File: src/rtl/direction_arbiter.sv
// direction_arbiter: turns four debounced button levels into an ordered
// stream of heading changes. Each cycle at most one new press is picked by
// round-robin. Presses that repeat or reverse the heading are dropped. The
// rest go into a small FIFO, and one FIFO entry is applied per game tick.
//
// Handshake: there is no back-pressure. A press is offered once, on its
// rising edge. It is either accepted into the queue or dropped, and a drop is
// flagged by a one-cycle reject/overflow pulse. A tick always produces a
// one-cycle step pulse, and dir is valid while step is high.
module direction_arbiter #(
    parameter int DEPTH = 4,
    parameter int PW    = 2
) (
    input  logic          clock,
    input  logic          reset_n,
    input  logic [3:0]    btn,
    input  logic          tick,
    output logic [1:0]    dir,
    output logic          step,
    output logic [PW:0]   count,
    output logic          reject,
    output logic          overflow
);

    localparam logic [PW:0] FULL = (PW+1)'(DEPTH);

    logic [3:0]    r_btn_q;
    logic [1:0]    r_rp;
    logic [PW-1:0] r_wp;
    logic [PW-1:0] r_rdp;
    logic [PW:0]   r_count;
    logic [1:0]    r_mem [DEPTH];
    logic [1:0]    r_dir;
    logic          r_step;
    logic          r_reject;
    logic          r_overflow;

    logic [3:0]    w_rise;
    logic          w_any;
    logic [1:0]    w_win;
    logic [1:0]    w_scan;
    logic [PW-1:0] w_tail_idx;
    logic [1:0]    w_ref;
    logic          w_pop;
    logic          w_drop_rev;
    logic          w_drop_full;
    logic          w_push;

    assign w_rise     = btn & ~r_btn_q;
    assign w_any      = |w_rise;
    assign w_tail_idx = r_wp - {{(PW-1){1'b0}}, 1'b1};

    // Round-robin pick: scanning from the highest offset down makes the
    // lowest offset from r_rp the final (winning) assignment.
    always_comb begin
        w_win  = r_rp;
        w_scan = r_rp;
        for (int i = 3; i >= 0; i--) begin
            w_scan = r_rp + 2'(i);
            if (w_rise[w_scan]) begin
                w_win = w_scan;
            end
        end
    end

    // Accept decision against the heading the snake will have once the
    // queue drains: queue tail if anything is queued, else current heading.
    always_comb begin
        w_ref       = (r_count != '0) ? r_mem[w_tail_idx] : r_dir;
        w_pop       = tick && (r_count != '0);
        w_drop_rev  = w_any && ((w_win == w_ref) || (w_win == (w_ref ^ 2'd2)));
        w_drop_full = w_any && !w_drop_rev && (r_count == FULL) && !w_pop;
        w_push      = w_any && !w_drop_rev && !w_drop_full;
    end

    // Edge-detect history and round-robin pointer.
    always_ff @(posedge clock or negedge reset_n) begin
        if (!reset_n) begin
            r_btn_q <= 4'b1111;
            r_rp    <= 2'd0;
        end else begin
            r_btn_q <= btn;
            if (w_any) begin
                r_rp <= w_win + 2'd1;
            end
        end
    end

    // Circular queue storage, pointers and occupancy.
    always_ff @(posedge clock or negedge reset_n) begin
        if (!reset_n) begin
            r_wp    <= '0;
            r_rdp   <= '0;
            r_count <= '0;
            for (int i = 0; i < DEPTH; i++) begin
                r_mem[i] <= 2'd0;
            end
        end else begin
            if (w_push) begin
                r_mem[r_wp] <= w_win;
                r_wp        <= r_wp + {{(PW-1){1'b0}}, 1'b1};
            end
            if (w_pop) begin
                r_rdp <= r_rdp + {{(PW-1){1'b0}}, 1'b1};
            end
            case ({w_push, w_pop})
                2'b10:   r_count <= r_count + {{PW{1'b0}}, 1'b1};
                2'b01:   r_count <= r_count - {{PW{1'b0}}, 1'b1};
                default: r_count <= r_count;
            endcase
        end
    end

    // Heading register and the registered one-cycle status pulses.
    always_ff @(posedge clock or negedge reset_n) begin
        if (!reset_n) begin
            r_dir      <= 2'b01;
            r_step     <= 1'b0;
            r_reject   <= 1'b0;
            r_overflow <= 1'b0;
        end else begin
            if (w_pop) begin
                r_dir <= r_mem[r_rdp];
            end
            r_step     <= tick;
            r_reject   <= w_drop_rev;
            r_overflow <= w_drop_full;
        end
    end

    assign dir      = r_dir;
    assign step     = r_step;
    assign count    = r_count;
    assign reject   = r_reject;
    assign overflow = r_overflow;

endmodule

File: config.mk
export PLATFORM = asap7
export DESIGN_NAME = direction_arbiter
export DESIGN_NICKNAME = d
export VERILOG_FILES = /design/src/rtl/direction_arbiter.sv
export SDC_FILE = /design/constraint.sdc
export NUM_CORES = 1
export LEC_CHECK = 0
export ABC_AREA = 1
export BUFFER_PORTS_ARGS = -buffer_cell BUFx2_ASAP7_75t_R
export CAP_MARGIN = 0
export CORE_AREA = 0.8 0.8 8.9 9.1
export CORNER = WC
export CTS_BUF_LIST = BUFx4_ASAP7_75t_R BUFx8_ASAP7_75t_R
export CTS_CLUSTER_SIZE = 20
export DETAILED_ROUTE_END_ITERATION = 10
export DIE_AREA = 0 0 9.7 9.9
export PLACE_DENSITY = 0.58
export SLEW_MARGIN = 20
export SYNTH_ARGS = -nofsm -noshare
export SYNTH_HDL_FRONTEND = slang
export SYNTH_SLANG_ARGS = --single-unit
File: constraint.sdc
# times in ps, capacitances in fF
create_clock -name clock -period 1070 [get_ports clock]
set_clock_uncertainty 20 [all_clocks]
set_input_delay 107 -clock clock [delete_from_list [all_inputs] [get_ports clock]]
set_output_delay 107 -clock clock [all_outputs]
set_load 0.5 [all_outputs]
# == Word-level counts from Yosys, hierarchy flattened ==
# Cells that the tools add are included.
# classes
n_mux,23
n_eq_ne,5
bitwise,6
order_cmp,8
n_reduce_logical,14
addsub,9
# op_table
cell,count
2-to-1 mux 2 bit,10
"< comparator 2 x 3 -> 1 bit, second input constant",4
">= comparator 3 bit, second input constant",3
NOT 2 -> 3 bit,3
"adder 2 x 1 -> 2 bit, second input constant",4
binary-select mux 1 bit (select 2 bit),4
binary-select mux 2 bit (select 2 bit),2
bitwise mux 8 bit,1
logical AND 1 bit,7
case mux 3 bit (2 select lines),1
"adder 2 bit, second input constant",2
bitwise AND 4 bit,1
demux 2 bit (select 2 bit),1
equality test 2 bit,2
2-to-1 mux 1 bit,4
NOT 4 bit,1
OR reduction 4 bit,1
"adder 3 x 1 -> 3 bit, second input constant",1
"equality test 3 bit, second input constant",1
logical NOT 1 bit,3
"< comparator 3 x 1 -> 1 bit, second input constant",1
nonzero test 3 bit,1
"subtractor 3 x 1 -> 3 bit, second input constant",1
"equality test 2 x 1 -> 1 bit, second input constant",1
other kinds (5),5
# totals
input_bits,7
word_cells,78
output_inout_bits,8
regBits,26

# == Longest topological paths before layout ==
# Gate-level depths: netlist of run 1.
# depth
word_depth,19
ltp_mapped,15
ltp_nobuf,13

# == Least setup slack after synthesis of run 1 ==
# Ideal clock, no wire load.
# synth_path
path_type,register to register
start,register r_rp[0]
end,register r_mem[0] (netlist name)
synth_period_minus_slack_ps,573.9
arrival_time_ps,519.7
stages_incl_launch_ff,14
path_buffers,2
required_time_ps,1015.8
slack_ps,496.1
setup_time_ps,34.2
cell_sequence,DFFASRHQNx1 -> BUFx6f -> BUFx12f -> AOI21x1 -> AOI21x1 -> NAND2x1 -> OA21x2 -> NAND3x1 -> AOI21x1 -> NOR2x2 -> NAND2x2 -> NOR2x2 -> NAND2x1 -> OA21x2
# synth_between
elab_chain_cells,16
elab_cells_between_ends,26
classes_between,add/sub (3); eq/ne (2); mux (13); reduce/logical (8)
# synth_lines
item,line_no,text
from (decl),28,logic [1:0] r_rp;
from (signal assigned),84,r_rp <= w_win + 2'd1;
adder 2 bit,59,w_scan = r_rp + 2'(i);
binary-select mux 1 bit (select 2 bit),60,if (w_rise[w_scan]) begin
2-to-1 mux 1 bit (not written as such),60,
2-to-1 mux 2 bit (3 in a row),60,
2-to-1 mux 2 bit (*),60,
equality test 2 bit,71,w_drop_rev = w_any && ((w_win == w_ref) || (w_win == (w_ref ^ 2'd2)));
logical OR 1 bit,71,
logical AND 1 bit,71,
logical NOT 1 bit,"72, 73",
logical AND 1 bit,"72, 73",
logical AND 1 bit (2 in a row),72,w_drop_full = w_any && !w_drop_rev && (r_count == FULL) && !w_pop;
logical NOT 1 bit,73,w_push = w_any && !w_drop_rev && !w_drop_full;
logical AND 1 bit,73,
"to (signal, indexed assignment)",100,r_mem[r_wp] <= w_win;
to (decl),32,logic [1:0] r_mem [DEPTH];
# Every way passes the cells marked *; elsewhere a longest branch is shown, timed or not. The select of a mux whose other input is x is not followed.
# A chain may end at the register's enable or synchronous reset.

# == Final worst setup path of run 1 ==
# layout_path
start,register r_rp[0]
end,register r_mem[6] (netlist name)
# The elaborated chain is that of the path after synthesis.

==> impl_metrics.yaml, run 1 <==
outcome:
  status: "completed"
timing:
  timing.hold.ws_ps: 11.1
  max_slew_margin_pct: 41.1
  hold_viol_final: 0
  post-route-min-period_ps: 688
  finalSetupViolCount: 0
  slew_violations: 0
  setup_tns_ps: 0
  rsz0062_at_grt: "no"
  worst_pin_slew_ps: 188
  period_share_pct: 64.3
  fmax_ghz: 1.45
worst_setup_path:
  crit_fanout: 9
  end_kind: "flip-flop"
  required_ps: 1104
  crit_type: "flip-flop to flip-flop"
  worstPathArrival_ps: 723
  cp-start-kind: "flip-flop"
hold_path:
  min_path_type: "input pin to flip-flop"
clocking:
  cts_tree: "done"
  cts_setup_buffers: 0
  clk_latency_ps: 80
  cts_hold_buffers: 0
  path_clk_slew_ps: 44
  cts_buffers: 3
  h-tree-depth: 1
  clockRootBuffer: "BUFx4"
  cts_resized: 0
  cts_buffer_depth: 2
  cts_num_sinks: 26
floorplanning:
  die_w_um: 9.70
  io_pins: 15
  num_rows: 30
  die-area_um2: 96.0
  start_util_pct: 40.0
  core_area_um2: 65.2
  die_y_um: 9.90
placed_design:
  io_buffer_count: 14
  place_hpwl_um: 329
  gp_congestion: 0.563
drt:
  routedWlPerCell_um: 1.40
  drt-pass1-iter-count: 3
  totalWireLength_um: 408
  via_per_inst: 5.69
  vias: 1662
  ant_nets: 0
  initialDrtViolationCount: 35
  drc: 0
grt:
  overflow: 0
  grt_pass1_vias: 1596
  grt_pass1_wl_um: 700
  grt_usage_pct: 5.67
  grt_max_degree: 27
cells_and_area:
  area_delta_synth_final_pct: 15.1
  final_common_cell: "INVx1"
  drive_above_1_share_pct: 22.4
  n_antenna_cell: 0
  final_nets: 240
  final_cell_mix: "INVx1 (27), DFFASRHQNx1 (26), TIEHIx1 (26), NAND2x1 (23), AO21x1 (18)"
power_and_ir_drop:
  p_leak_nw: 244
  ir_drop_mv: 1.17
  cellPowerDensity_nw_per_um2: 5730
synthesis:
  synth_cell_types: 28
  yosys_warnings: 1
  ys_seq_area_share_pct: 37.8
  syn_avg_cell_area_um2: 0.136
  syn_area_um2: 26.1
  syn_inst: 191
  ys_ff_latch: 26
run:
  maxCapViolCount: 0
==> logic make-up after synthesis <==
group,count (synthesis),share of synthesized area (%)
other cells,1,0.168
compound gates,59,24.7
buf+inv,34,7.49
xor+xnor,8,4.92
simple gates,63,24.9
flops,26,37.8
==> power by group <==
group / internal, mW / total (mW) / switching, mW
combinational: 0.0503 / 0.116 / 0.0653
sequential: 0.0358 / 0.0450 / 0.00918
clock: 0.00430 / 0.0112 / 0.00687
total: 0.0904 / 0.172 / 0.0814
==> state kept, by name, summed over array words and instances, names as in the netlist <==
register  flops
r_wp          2
r_rp          2
r_rdp         2
r_btn_q       4
overflow      1
r_mem         8
step          1
count         3
reject        1
dir           2
==> metal layers <==
| layer | track usage (%) | routed length, um |
|---|---|---|
| M2 | 12.8 | 164 |
| M3 | 11.8 | 212 |
| M4 | 0.993 | 19 |
| M5 | 1.93 | 12 |
| M6 | 0 | 0 |
| M7 | 0 | 0 |
==> worst max-delay path: stages, from the launching register on <==
cell and delay [ps]:
DFFASRHQNx1 136, BUFx6f 51, BUFx6f 33, AOI21x1 29
INVx1 30, NAND2x1 32, NOR2x1 24, AO21x1 47
OAI21x1 32, AOI21x1 35, NOR2x2 31, NAND2x2 23
NOR2x2 41, NAND2x1 37, NAND2x1 23, OA21x2 35
==> synth_stat cells <==
cell type | count | share of area (%)
AND2x2 | 9 | 3.0
AND3x1 | 3 | 1.0
AND4x2 | 1 | 0.45
AO21x1 | 18 | 6.0
AO221x1 | 1 | 0.56
AOI211x1 | 1 | 0.67
AOI21x1 | 16 | 7.2
AOI22x1 | 2 | 1.1
BUFx12f | 1 | 1.0
BUFx2 | 1 | 0.28
BUFx5 | 1 | 0.45
BUFx6f | 1 | 0.56
DFFASRHQNx1 | 26 | 38
INVx1 | 27 | 4.5
INVx2 | 3 | 0.67
NAND2x1 | 23 | 7.7
NAND2x2 | 2 | 1.1
NAND3x1 | 6 | 3.7
NAND3x2 | 1 | 1.1
NOR2x1 | 15 | 5.0
NOR2x2 | 2 | 1.1
NOR3x1 | 1 | 0.62
OA21x2 | 6 | 2.3
OAI21x1 | 14 | 6.3
OAI22x1 | 1 | 0.56
TIEHIx1 | 1 | 0.17
XNOR2x2 | 1 | 0.62
XOR2x2 | 7 | 4.3
==> metrics by stage <==
step / instances / setup WS (ps) / cell area [um^2] / power [mW] / utilization [%]
2_1_floorplan: 216 / 496 / 27.2 / 0.151 / -
3_3_place_gp: 286 / 344 / 29.3 / 0.160 / 45.0
3_5_place_dp: 288 / 387 / 29.6 / 0.162 / 45.5
4_1_cts: 292 / 384 / 30.0 / 0.173 / 46.0
5_1_grt: 292 / 358 / 30.0 / 0.181 / 46.0
6_report: 292 / 382 / 30.0 / 0.172 / 46.0
==> layout make-up <==
type                       instances  area [um^2]
clock inverter                     1       0.0729
tie                               26         1.14
timing repair buffer              16         1.31
clock buffer                       3        0.306
inverter                          30         1.36
sequential                        26         9.86
tap                               60         1.75
fill                             357         35.2
multi-input combinational        130         14.2
==> path summary, 6_finish.rpt <==
path | start | to | slack [ps] | cells past startpoint
setup / recovery | r_rp[0] | r_mem[6] | 382 | 15
max in group asynchronous | reset_n | r_btn_q[2] | 905 | 1
hold / removal | tick | step | 11 | 1
min in group asynchronous | reset_n | r_mem[7] | 33 | 1
setup reg to reg | r_rp[0] | r_mem[6] | 382 | 15
hold reg to reg | count[1] | count[1] | 68 | 1
Power figures use the tool's default switching activity.
==> inputs of run 2 (changes only) <==
==> constraint.sdc (replaced) <==
# times in ps, capacitances in fF
create_clock -name clock -period 670 [get_ports clock]
set_clock_uncertainty 20 [all_clocks]
set_input_delay 67 -clock clock [delete_from_list [all_inputs] [get_ports clock]]
set_output_delay 67 -clock clock [all_outputs]
set_load 0.5 [all_outputs]
==> run 2 against run 1 <==
Effect of this change: final area rose by 2.2%; critical path type unchanged; largest cell class unchanged; highest routed layer unchanged; via count rose by 0.96%; register-to-register slack got worse by 340 ps; sequential share of layout area fell by 0.70 points.
==> impl_metrics.yaml, run 2 (same netlist as run 1, synthesis figures left out) <==
outcome:
  status: "completed"
drt:
  drc: 0
  drt-pass1-iter-count: 2
  totalWireLength_um: 412
  via_per_inst: 5.57
  routedWlPerCell_um: 1.37
  vias: 1678
  initialDrtViolationCount: 30
  ant_nets: 0
timing:
  period_share_pct: 93.7
  max_slew_margin_pct: 41.2
  rsz0062_at_grt: "no"
  hold_viol_final: 0
  fmax_ghz: 1.59
  worst_pin_slew_ps: 188
  post-route-min-period_ps: 628
  slew_violations: 0
  finalSetupViolCount: 0
  setup_tns_ps: 0
worst_setup_path:
  cp_common_cell: "NAND2x1"
  timing.rr.start: "r_rp[0]"
  rr_worst_depth: 14
  reg2reg_to: "r_mem[6]"
  cp_slowest_stage_delay_ps: 91
  critical_path.top_delay_family: "simple AND/OR/NAND/NOR gates"
  worst-path-buf-inv: 2
  end_kind: "flip-flop"
  crit_path_start: "r_rp[0]"
  r2r_setup_slack_ps: 42
  crit_fanout: 14
  crit_cells: 14
  worstPathArrival_ps: 661
  crit_type: "flip-flop to flip-flop"
  critPathSlowestCell: "DFFASRHQNx1"
  cp-start-kind: "flip-flop"
  cp-endpoint: "r_mem[6]"
  required_ps: 702
  crit_chain: "BUFx5 > AOI21x1 > INVx1 > NAND2x1 > NOR2x1 > AO21x1 > OAI21x1 > AOI21x1 > NOR2x2 > NAND2x2 > NOR2x2 > NAND2x1 > NAND2x1 > OA21x2"
cells_and_area:
  final_nets: 249
  n_antenna_cell: 0
  drive_above_1_share_pct: 25.3
  largest_reg_flops: 8
  regMostFlops: "r_mem"
  final_cell_mix: "INVx1 (27), DFFASRHQNx1 (26), TIEHIx1 (26), BUFx2 (24), NAND2x1 (23)"
  final_common_cell: "INVx1"
  area_delta_synth_final_pct: 17.6
  final_cell_area_um2: 30.7
placed_design:
  place_hpwl_um: 328
  placed_area_um2: 29.5
  gp_congestion: 0.555
  io_buffer_count: 14
clocking:
  clk_latency_ps: 78
  path_clk_slew_ps: 40
  clockRootBuffer: "BUFx4"
  cts_hold_buffers: 8
  cts_buffers: 3
  cts_resized: 0
  h-tree-depth: 1
  cts_buffer_depth: 2
  cts_tree: "done"
  cts_num_sinks: 26
  cts_setup_buffers: 0
floorplanning:
  die_y_um: 9.90
  core_area_um2: 65.2
  die_w_um: 9.70
  die-area_um2: 96.0
  io_pins: 15
  num_rows: 30
  start_util_pct: 40.0
grt:
  grt_pass1_vias: 1613
  overflow: 0
  grt_pass1_wl_um: 705
  grt_usage_pct: 5.61
  grt_max_degree: 27
power_and_ir_drop:
  cellPowerDensity_nw_per_um2: 8990
  p_leak_nw: 252
  ir_drop_mv: 1.76
hold_path:
  min_path_type: "input pin to flip-flop"
run:
  maxCapViolCount: 0
[run 2: cell count changes in the layout (fill, tap and decap cells not counted), sizes merged]
| cell | change |
|---|---|
| INV | -1 |
| BUF | +10 |
[run 2: worst min path at each step]
stage,from,depth (start not counted),to,slack (ps)
after floorplan,reset_n,0,dir[0],4
after global placement,btn[2],1,r_btn_q[2],62
after detailed placement,btn[2],1,r_btn_q[2],63
after CTS,btn[3],2,r_btn_q[3],0.4
after global routing,btn[1],2,r_btn_q[1],2
final,btn[1],2,r_btn_q[1],4
[run 2: through the flow]
stage          util [%]  total power, mW  std cells  hold slack [ps]  setup WS, ps
5_1_grt            47.0            0.290        301             2.39          16.1
4_1_cts            46.8            0.278        299            0.397          41.7
3_5_place_dp       45.2            0.256        287             62.8          44.9
6_report           47.0            0.276        301             3.61          41.9
2_1_floorplan         -            0.241        216             4.16          96.1
3_3_place_gp       45.2            0.257        287             62.2          47.6
[run 2: layout make-up]
class	instances	area [um^2]
inverters	30	1.36
fillers	375	34.5
tie cells	26	1.14
well taps	60	1.75
multi-input cells	130	14.2
repair buffers	25	1.87
clock buffers	4	0.481
flip-flops and latches	26	9.86
[run 2: per-layer routing]
layer / up-vias / global-route usage (%) / wire, um
M1: 688 / - / -
M2: 939 / 12.2 / 172
M3: 37 / 12.6 / 223
M4: 14 / 0.745 / 9
M5: 0 / 1.49 / 6
M6: 0 / 0 / 0
M7: - / 0 / 0
[run 2: power breakdown]
part | switching [mW] | internal, mW
sequential | 0.0132 | 0.0571
combinational | 0.105 | 0.0791
clock | 0.0106 | 0.0103
